## src/rtl/pipeline_hazard_controller.sv

```systemverilog
// pipeline_hazard_controller: load-use bubbles, branch kill and memory-busy freeze for a 5-stage RV32 pipeline
module pipeline_hazard_controller #(
  parameter int LOAD_LATENCY = 1,
  parameter int MAX_WAIT = 255,
  parameter int CNT_W = 32
) (
  input  logic             clk,
  input  logic             reset,
  input  logic [4:0]       Rs1D,
  input  logic [4:0]       Rs2D,
  input  logic [4:0]       RdE,
  input  logic             MemReadE,
  input  logic             BranchTakenE,
  input  logic             MemBusyM,
  output logic             StallF,
  output logic             StallD,
  output logic             StallE,
  output logic             StallM,
  output logic             FlushD,
  output logic             FlushE,
  output logic [1:0]       hazard_state,
  output logic             mem_timeout,
  output logic [CNT_W-1:0] stall_cycles
);
  typedef enum logic [1:0] {RUN = 2'b00, LOAD_STALL = 2'b01, MEM_WAIT = 2'b10} state_t;
  state_t state_q, state_d;
  logic [2:0] bub_cnt_q, bub_cnt_d;
  logic [7:0] wait_cnt_q, wait_cnt_d;
  logic mem_timeout_q, mem_timeout_d;
  logic [CNT_W-1:0] stall_cycles_q, stall_cycles_d;
  logic lu, in_ls;
  always_comb begin
    lu = MemReadE && RdE != 5'd0 && (RdE == Rs1D || RdE == Rs2D);
    in_ls = state_q == LOAD_STALL;
    StallM = reset && MemBusyM;
    StallE = StallM;
    StallF = reset && (MemBusyM || in_ls || (!BranchTakenE && lu));
    StallD = StallF;
    FlushD = reset && !MemBusyM && !in_ls && BranchTakenE;
    FlushE = reset && !MemBusyM && (in_ls || BranchTakenE || lu);
    wait_cnt_d = !MemBusyM ? 8'd0 : (wait_cnt_q == 8'hff ? wait_cnt_q : wait_cnt_q + 8'd1);
    bub_cnt_d = bub_cnt_q;
    state_d = RUN;
    if (MemBusyM) state_d = in_ls ? LOAD_STALL : MEM_WAIT;
    else if (in_ls) begin
      bub_cnt_d = bub_cnt_q - 3'd1;
      state_d = bub_cnt_q == 3'd1 ? RUN : LOAD_STALL;
    end else if (!BranchTakenE && lu && LOAD_LATENCY > 1) begin
      bub_cnt_d = 3'(LOAD_LATENCY - 1);
      state_d = LOAD_STALL;
    end
    // timeout fires on the edge at which the busy run reaches MAX_WAIT cycles
    mem_timeout_d = mem_timeout_q || (MemBusyM && wait_cnt_d == 8'(MAX_WAIT));
    stall_cycles_d = (StallF && stall_cycles_q != '1) ? stall_cycles_q + CNT_W'(1) : stall_cycles_q;
  end
  always_ff @(posedge clk) begin
    if (!reset) begin
      state_q <= RUN;
      bub_cnt_q <= 3'd0;
      wait_cnt_q <= 8'd0;
      mem_timeout_q <= 1'b0;
      stall_cycles_q <= '0;
    end else begin
      state_q <= state_d;
      bub_cnt_q <= bub_cnt_d;
      wait_cnt_q <= wait_cnt_d;
      mem_timeout_q <= mem_timeout_d;
      stall_cycles_q <= stall_cycles_d;
    end
  end
  assign hazard_state = state_q;
  assign mem_timeout = mem_timeout_q;
  assign stall_cycles = stall_cycles_q;
endmodule

```

## config.mk

```make
export PLATFORM = asap7
export DESIGN_NAME = pipeline_hazard_controller
export DESIGN_NICKNAME = d
export VERILOG_FILES = /design/src/rtl/pipeline_hazard_controller.sv
export SDC_FILE = /design/constraint.sdc
export NUM_CORES = 1
export LEC_CHECK = 0
export BUFFER_PORTS_ARGS = -buffer_cell BUFx2_ASAP7_75t_R
export CORE_AREA = 1.2 1.2 9.2 10.2
export CORNER = BC
export DETAILED_ROUTE_END_ITERATION = 8
export DIE_AREA = 0 0 10.4 11.4
export PLACE_DENSITY = 0.91
export SLEW_MARGIN = 0
export SYNTH_ARGS = -nofsm -noshare
export SYNTH_HDL_FRONTEND = slang
export SYNTH_SLANG_ARGS = --single-unit
```

## constraint.sdc

```tcl
# times in ps, capacitances in fF
create_clock -name clk -period 350 [get_ports clk]
set_input_delay 35 -clock clk [delete_from_list [all_inputs] [get_ports clk]]
set_output_delay 35 -clock clk [all_outputs]
set_load 5 [all_outputs]
```

==> flow_summary.toml, run 1 <==
[outcome]
outcome = "complete, no violations"

[synth]
mappedNetlistNets = 325
syn_area_per_cell_um2 = 0.1245
number_of_instances_in_the_synthesized_netlist = 305
synth_cell_type_count = 36
area_of_the_mapped_netlist_um2 = 37.98
synth_seq_cells = 46
ys_async_sr_fraction_pct = 0
synth.yosys.seq_area_share_pct = 35.32
yosys-top-cells-area = "DFFHQNx1, INVx1, OR3x1"
yosys_synthesis_warning_count = 1
synth-main-ff-cell = "DFFHQNx1"
synth_area_leader_cell = "DFFHQNx1"
synth_top_area_share_pct = 35.32

[critical_path]
crit_buf_inv = 1
critical-path-max-stage-delay_ps = 52
cp-start-kind = "flop"
endpoint_kind = "flop"
timing.critical_path.arrival_ps = 327
worst-path-max-fanout = 10
timing_worst_setup_path_type = "reg2reg"
cp_top_family = "simple AND/OR/NAND/NOR gates"
worst_path_max_delay_cell = "OR5x1"
crit_chain = "OR5x1, OR3x1, NOR2x2, AO221x1, BUFx3, OA31x2, OA21x2"
critical_path_required_ps = 383

[route]
ant_nets = 0
drt_iter0_markers = 90
drt_pre_antenna_iters = 4
via_cell_ratio = 6.807
avgRoutedWirePerCell_um = 1.779
route.final.wire_length_um = 756
total_drc_errors_in_the_routed_layout = 0
via_count = 2893

[global_routing]
grt_usage_pct = 7.945
grt_pass1_wl_mm = 1.266
maximum_number_of_pins_on_one_net_before_global_route_repair = 35
globalRouteOverflowTotal = 0
grt_pass1_vias = 2822

[sta]
timing.hold.ws_ps = 32.81
timing.final.setup_violations = 0
skew_ps = 4.812
timing.setup.tns_ps = 0
final_period_minus_worst_setup_slack_ps = 293.9
timing.final.crit_share_pct = 83.98
finalWorstSetupSlack_ps = 56.08
slew_viol_final = 0
clock.fmax_ghz = 3.402
worstMarginPinSlew_ps = 96.27
setup_repair_after_global_routing_missed_its_margin = "no"
hold_violation_count_in_the_final_report = 0
max-slew-margin-rel_pct = 69.92

[layout]
antenna-diode-count = 0
area_growth_syn_to_layout_pct = 16.16
core_util_final_pct = 64.33
stdcell_count = 425
drive_gt1_share_pct = 36.29
finish.net_count = 380

[placed_design]
placed_cells = 417
placement.io_buffers = 60
dpl.hpwl_um = 591
gpl.final_weighted_congestion = 0.5685
detailedPlace.worstSlack_ps = 60.43

[clocking]
numCtsBuffers = 5
cts_htree_levels = 2
cts-resized-gates = 0
cts_sinks = 46
cts_max_path_buffers = 2
path_clk_slew_ps = 33
ctsRootBufferMaster = "BUFx2"
tritoncts = "done"
post_cts_hold_buffer_count = 0
clock_latency_ps = 43
cts.repair_timing.setup_buffer_count = 0

[floorplan]
floorplan.initialDensity_pct = 55.38
number_of_core_rows = 32
die_area_um2 = 118.6
fp.dieH_um = 11.40
die_width_um = 10.40
core_region_um2 = 68.58
ios = 61

[run]
max_cap_viol_count = 0

[power_and_ir_drop]
static-leakage-power_nw = 27.20
powerDensity_nw_per_um2 = 8380
power.ir.vdd_worst_uv = 2414

[hold_path]
min-delay-path-class = "in2reg"
-- cells by family (layout without fill, tap and decap cells) --
logic type / Yosys count / in the layout / share of synthesized area, %
buf+inv: 67 / 123 / 9.443
simple gates: 107 / 107 / 26.87
xor+xnor: 14 / 14 / 5.912
compound gates: 71 / 71 / 22.46
flops: 46 / 46 / 35.32
-- layer usage --
| layer | vias up | routed length (um) | GRT usage (%) |
|---|---|---|---|
| M7 | - | 0 | 0 |
| M6 | 0 | 0 | 0 |
| M5 | 0 | 22 | 2.079 |
| M4 | 33 | 92 | 3.846 |
| M3 | 207 | 375 | 16.04 |
| M2 | 1485 | 265 | 16.68 |
| M1 | 1168 | - | - |
-- cell type report --
cell class                      count  area (um^2)
Fill cell                         362        24.47
Tap cell                           64        1.866
Clock buffer                        7       0.8748
Multi-Input combinational cell    192        20.98
Clock inverter                      1      0.07290
Timing Repair Buffer               63        4.636
Sequential cell                    46        13.41
Inverter                           52        2.274
-- where the power goes --
group          switching (mW)  internal [mW]
clock                  0.0689         0.0628
sequential            0.00155          0.198
combinational          0.0213         0.0170
-- synthesized netlist by cell type (5+ instances only) --
| library cell | n |
|---|---|
| OR4x1 | 10 |
| DFFHQNx1 | 46 |
| AND4x1 | 7 |
| NAND2x1 | 6 |
| XOR2x2 | 13 |
| INVx1 | 52 |
| OAI21x1 | 7 |
| OR5x1 | 8 |
| BUFx2 | 10 |
| AOI21x1 | 5 |
| AO21x1 | 18 |
| AND3x1 | 16 |
| AND2x2 | 11 |
| OA21x2 | 19 |
| OR3x1 | 26 |
| NOR2x1 | 12 |
-- per-stage QoR --
step / total power, mW / instance area, um^2
2_1_floorplan: 0.2363 / 37.98
3_3_place_gp: 0.2452 / 43.17
3_5_place_dp: 0.2457 / 43.17
4_1_cts: 0.3697 / 44.12
5_1_grt: 0.3762 / 44.12
6_report: 0.3697 / 44.12
-- registers in the layout (all words and copies together) (netlist names) --
| signal | flops |
|---|---|
| mem_timeout | 1 |
| stall_cycles | 32 |
| hazard_state | 2 |
| wait_cnt_q | 8 |
| bub_cnt_q | 3 |
-- worst min-delay path, stage by stage --
cell and delay, ps:
BUFx2 16, INVx1 12, OR5x1 19, AOI21x1 7
-- worst paths after layout --
kind | slack (ps) | to | cells past startpoint | from
worst max-delay path | 56 | stall_cycles[7]$_SDFFE_PN0P_ | 7 | stall_cycles[4]$_SDFFE_PN0P_
worst min-delay path | 33 | mem_timeout$_SDFF_PN0_ | 4 | MemBusyM
worst max register to register | 56 | stall_cycles[7]$_SDFFE_PN0P_ | 7 | stall_cycles[4]$_SDFFE_PN0P_
worst min register to register | 39 | mem_timeout$_SDFF_PN0_ | 1 | mem_timeout$_SDFF_PN0_
-- cell usage in the layout, fill, tap and decap left out, types with 4 or more instances in the layout --
cell type	netlist	routed
NAND2x1	6	6
OA21x2	19	19
OA31x2	4	4
OAI21x1	7	7
OR4x1	10	10
AOI211x1	4	4
BUFx2	10	66
INVx1	52	52
NOR2x1	12	12
AND3x1	16	16
AO21x1	18	18
OR3x1	26	26
AND4x1	7	7
OR5x1	8	8
AOI21x1	5	5
OA211x2	4	4
DFFHQNx1	46	46
AND2x2	11	11
XOR2x2	13	13
No activity file was read; power rests on OpenSTA's default activity.
==> run 2: changes to the inputs <==
==> constraint.sdc (replaced) <==
# times in ps, capacitances in fF
create_clock -name clk -period 305 [get_ports clk]
set_input_delay 30.5 -clock clk [delete_from_list [all_inputs] [get_ports clk]]
set_output_delay 30.5 -clock clk [all_outputs]
set_load 5 [all_outputs]
==> run 2 against run 1 <==
  * Combinational power is 17% higher
  * Maximum frequency is 8.9% higher
  * Total power is 14% higher
  * Sequential share of layout area is 0.18 points lower
  * Hold slack worse by 8.0 ps
  * Non-clock buffer count is 3 higher
  * Clock skew is 0.59 ps higher
  * Global-route usage is 0.29 points lower
  * First-iteration DRC count is 38% lower
  * Register-to-register slack worse by 21 ps
  * Clock power is 13% higher
  * Largest cell class unchanged
  * Largest power group unchanged
==> flow_summary.toml, run 2 (same netlist as run 1, synthesis figures left out) <==
[floorplan]
fp.dieH_um = 11.40
number_of_core_rows = 32
core_region_um2 = 68.58
ios = 61
floorplan.initialDensity_pct = 55.38
die_width_um = 10.40
die_area_um2 = 118.6

[critical_path]
cp-start-kind = "flop"
worst-r2r-setup-slack_ps = 35
worst_path_max_delay_cell = "OR4x1"
critical-path-max-stage-delay_ps = 51
critical_path_required_ps = 339
crit_chain = "OR5x1, OR3x1, OR4x1, OR5x1, OAI21x1, AND3x2"
timing.critical_path.arrival_ps = 304
worst-path-max-fanout = 9
cp_top_family = "simple AND/OR/NAND/NOR gates"
endpoint_kind = "flop"
timing_worst_setup_path_type = "reg2reg"
critPathMostFrequentCell = "OR5x1"
crit_buf_inv = 0

[global_routing]
global_route_layer_with_the_greatest_usage = "M2"
grt_pass1_vias = 2725
grt_pass1_wl_mm = 1.231
global_route.usage.m3_pct = 15.68
grt_util_m4_pct = 3.545
globalRoutem2Util_pct = 16.03
maximum_number_of_pins_on_one_net_before_global_route_repair = 34
globalRouteOverflowTotal = 0
grt_usage_pct = 7.655

[route]
route.final.wire_length_um = 744
via_count = 2924
via_cell_ratio = 6.832
avgRoutedWirePerCell_um = 1.738
ant_nets = 0
drt_iter0_markers = 56
drt_pre_antenna_iters = 3
total_drc_errors_in_the_routed_layout = 0

[clocking]
cts_sinks = 46
cts_max_path_buffers = 2
cts-resized-gates = 0
post_cts_hold_buffer_count = 0
clock_latency_ps = 43
tritoncts = "done"
cts.repair_timing.setup_buffer_count = 0
numCtsBuffers = 5
cts_htree_levels = 2
path_clk_slew_ps = 31
ctsRootBufferMaster = "BUFx2"

[sta]
setup_repair_after_global_routing_missed_its_margin = "no"
slew_viol_final = 0
timing.hold.ws_ps = 24.85
hold_violation_count_in_the_final_report = 0
max-slew-margin-rel_pct = 74.36
worstMarginPinSlew_ps = 82.05
timing.setup.tns_ps = 0
skew_ps = 5.398
timing.final.crit_share_pct = 88.50
final_period_minus_worst_setup_slack_ps = 269.9
timing.final.setup_violations = 0
clock.fmax_ghz = 3.705

[layout]
fillCellCount = 336
finish.net_count = 383
antenna-diode-count = 0
finish.instance_area_um2 = 44.38
multiInputGateArea_um2 = 20.98
final_cell_mix = "BUFx2, INVx1, DFFHQNx1"
largest_reg_flops = 32
drive_gt1_share_pct = 36.81
sequential_cell_area_in_the_final_layout_um2 = 13.41
most_common_cell_after_layout_fill_and_taps_aside = "BUFx2"
area_growth_syn_to_layout_pct = 16.85
core_util_final_pct = 64.71

[outcome]
outcome = "complete, no violations"

[power_and_ir_drop]
power.ir.vdd_worst_uv = 3239
static-leakage-power_nw = 27.49
powerDensity_nw_per_um2 = 9526

[hold_path]
min-delay-path-class = "in2reg"

[run]
max_cap_viol_count = 0

[placed_design]
post_dp_cell_area_um2 = 43.43
gpl.final_weighted_congestion = 0.5641
placement.io_buffers = 60
dpl.hpwl_um = 585.7
run 2: path summary, 6_finish.rpt:
kind                                                 endpoint  depth (start not counted)                          from
worst max-delay path            stall_cycles[28]$_SDFFE_PN0P_                          6  stall_cycles[4]$_SDFFE_PN0P_
worst min-delay path                   mem_timeout$_SDFF_PN0_                          3                         reset
worst max register to register  stall_cycles[28]$_SDFFE_PN0P_                          6  stall_cycles[4]$_SDFFE_PN0P_
worst min register to register         mem_timeout$_SDFF_PN0_                          1        mem_timeout$_SDFF_PN0_
run 2: cell type report:
type	count	share of cell area, %
multi-input combinational	192	47.27
sequential	46	30.22
timing repair buffer	66	11.04
inverter	52	5.125
tap	64	4.205
clock buffer	7	1.971
clock inverter	1	0.1643
run 2: report_power, final:
part           internal (mW)  switching (mW)  total, mW
clock                 0.0721          0.0769      0.149
combinational         0.0202          0.0245     0.0447
sequential             0.227         0.00174      0.229
run 2: layer usage:
metal,vias up,routed length [um]
M1,1174,-
M2,1528,261
M5,0,22
M6,0,0
M7,-,0
M4,35,85
M3,187,374
run 2: per-stage QoR:
step	setup WS (ps)	cells	power, mW
global placement	40.38	420	0.2822
floorplan	47.83	305	0.2712
finish	35.09	428	0.4228
CTS	37.03	428	0.4234
global route	29.61	428	0.4317
detailed placement	36.56	420	0.2827
run 2: worst reg2reg max path, stage delays in order, from the launching register on:
cell and delay [ps]:
DFFHQNx1 50, OR5x1 39, OR3x1 44, OR4x1 53, OR5x1 45, OAI21x1 11
AND3x2 21
==> run 3: changes to the inputs <==
--- a/config.mk
+++ b/config.mk
@@ -6,10 +6,12 @@
 export NUM_CORES = 1
 export LEC_CHECK = 0
 export BUFFER_PORTS_ARGS = -buffer_cell BUFx2_ASAP7_75t_R
-export CORE_AREA = 1.2 1.2 9.2 10.2
+export CELL_PAD_IN_SITES_DETAIL_PLACEMENT = 1
+export CELL_PAD_IN_SITES_GLOBAL_PLACEMENT = 1
+export CORE_AREA = 1.2 1.2 10.3 11.4
 export CORNER = BC
 export DETAILED_ROUTE_END_ITERATION = 8
-export DIE_AREA = 0 0 10.4 11.4
+export DIE_AREA = 0 0 11.5 12.6
 export PLACE_DENSITY = 0.91
 export SLEW_MARGIN = 0
 export SYNTH_ARGS = -nofsm -noshare
==> run 3 against run 2 <==
  * Clock-buffer cell count is 2 lower
  * Via count is 2.1% lower
  * Non-clock buffer count is 1 higher
  * Clock power is 20% lower
  * Maximum frequency is 7.0% higher
  * Total power is 7.1% lower
  * Sequential cell count stayed put
==> flow_summary.toml, run 3 (same netlist as run 1, synthesis figures left out) <==
[outcome]
outcome = "complete, no violations"

[sta]
final_period_minus_worst_setup_slack_ps = 252.4
max-slew-margin-rel_pct = 79.44
timing.setup.tns_ps = 0
slew_viol_final = 0
skew_ps = 4.702
worstMarginPinSlew_ps = 65.79
timing.final.crit_share_pct = 82.74
setup_repair_after_global_routing_missed_its_margin = "no"
timing.final.setup_violations = 0
hold_violation_count_in_the_final_report = 0
clock.fmax_ghz = 3.963

[global_routing]
globalRouteOverflowTotal = 0
grt_util_m4_pct = 3.234
grt_usage_pct = 6.904
maximum_number_of_pins_on_one_net_before_global_route_repair = 34
grt_pass1_vias = 2880
global_route.usage.m3_pct = 13.46
global_route_layer_with_the_greatest_usage = "M2"
globalRoutem2Util_pct = 15.08
grt_pass1_wl_mm = 1.354

[clocking]
path_clk_slew_ps = 36
clock_latency_ps = 44
cts-resized-gates = 0
cts_sinks = 46
cts.repair_timing.setup_buffer_count = 0
ctsRootBufferMaster = "BUFx2"
cts_htree_levels = 2
tritoncts = "done"
cts_max_path_buffers = 2
post_cts_hold_buffer_count = 0
numCtsBuffers = 5

[placed_design]
gpl.final_weighted_congestion = 0.5482
dpl.hpwl_um = 641.3
placed_cells = 431
post_dp_cell_area_um2 = 43.87
placement.io_buffers = 60

[layout]
stdcell_count = 439
multiInputGateArea_um2 = 20.98
final_cell_mix = "BUFx2, INVx1, DFFHQNx1"
antenna-diode-count = 0
sequential_cell_area_in_the_final_layout_um2 = 13.41
largest_reg_flops = 32
finish.net_count = 384
most_common_cell_after_layout_fill_and_taps_aside = "BUFx2"
drive_gt1_share_pct = 36.99
fillCellCount = 645
finish.instance_area_um2 = 44.54
area_growth_syn_to_layout_pct = 17.27

[run]
max_cap_viol_count = 0

[hold_path]
worstHoldStart = "reset"
min-delay-path-class = "in2reg"

[critical_path]
critical-path-max-stage-delay_ps = 51
crit_chain = "OR3x1, OR4x1, NOR2x2, AO221x1, BUFx6f, OA31x2, OA21x2"
worst-path-max-fanout = 9
crit-reg2reg-launch = "stall_cycles[20]$_SDFFE_PN0P_"
timing.critical_path.arrival_ps = 287
critical_path_required_ps = 340
endpoint_kind = "flop"
crit_buf_inv = 1
cp_top_family = "simple AND/OR/NAND/NOR gates"
crit_path_launch = "stall_cycles[20]$_SDFFE_PN0P_"
cp-start-kind = "flop"
timing_worst_setup_path_type = "reg2reg"
worst_path_max_delay_cell = "DFFHQNx1"

[power_and_ir_drop]
static-leakage-power_nw = 27.53
power.ir.vdd_worst_uv = 2099
powerDensity_nw_per_um2 = 8822

[floorplan]
die_width_um = 11.50
floorplan.initialDensity_pct = 42.16
core_region_um2 = 90.09
ios = 61
die_area_um2 = 144.9
number_of_core_rows = 37
fp.dieH_um = 12.60

[route]
drt_iter0_markers = 99
total_drc_errors_in_the_routed_layout = 0
drt_pre_antenna_iters = 4
route.final.wire_length_um = 816
avgRoutedWirePerCell_um = 1.859
via_cell_ratio = 6.524
via_count = 2864
ant_nets = 0
[run 3: changes by cell type in the layout (fill, tap and decap cells not counted)]
cell / before / now
INVx6: 0 / 2
BUFx24: 1 / 0
BUFx6f: 0 / 1
BUFx2: 66 / 65
[run 3: worst paths after layout]
path,to,slack (ps),depth (start not counted)
worst min-delay path,mem_timeout$_SDFF_PN0_,11,3
worst min register to register,mem_timeout$_SDFF_PN0_,39,1
worst max-delay path,stall_cycles[7]$_SDFFE_PN0P_,53,7
worst max register to register,stall_cycles[7]$_SDFFE_PN0P_,53,7
[run 3: tightest hold or removal path, delay by kind of cell]
| kind | cells | cell delay, ps |
|---|---|---|
| buf+inv | 2 | 28 |
| compound gates | 1 | 9 |
[run 3: area by class of cell]
type,instances,share of cell area (%)
clock inverters,3,0.6874
clock buffers,5,0.8183
well taps,74,4.845
repair buffers,67,11.33
multi-input cells,192,47.10
flip-flops and latches,46,30.11
inverters,52,5.106
[run 3: per-layer routing]
layer  vias up  routed length, um
M7           -                  0
M6           0                  0
M5           0                 24
M4          28                 84
M3         141                391
M2        1519                315
M1        1176                  -
[run 3: per-stage QoR]
stage	util, %	power (mW)	worst slack, ps	hold WS [ps]
floorplan	-	0.2712	47.83	35.35
global placement	48.70	0.2825	54.07	37.17
detailed placement	48.70	0.2831	50.24	36.74
CTS	49.44	0.3940	54.94	11.36
global route	49.44	0.4017	44.43	10.83
finish	49.44	0.3930	52.64	10.71
[run 3: where the power goes]
part / internal, mW / leakage (nW) / switching [mW] / total (mW)
Sequential: 0.228 / 7.58 / 0.00178 / 0.229
Combinational: 0.0201 / 19.5 / 0.0246 / 0.0447
Clock: 0.0315 / 0.462 / 0.0875 / 0.119
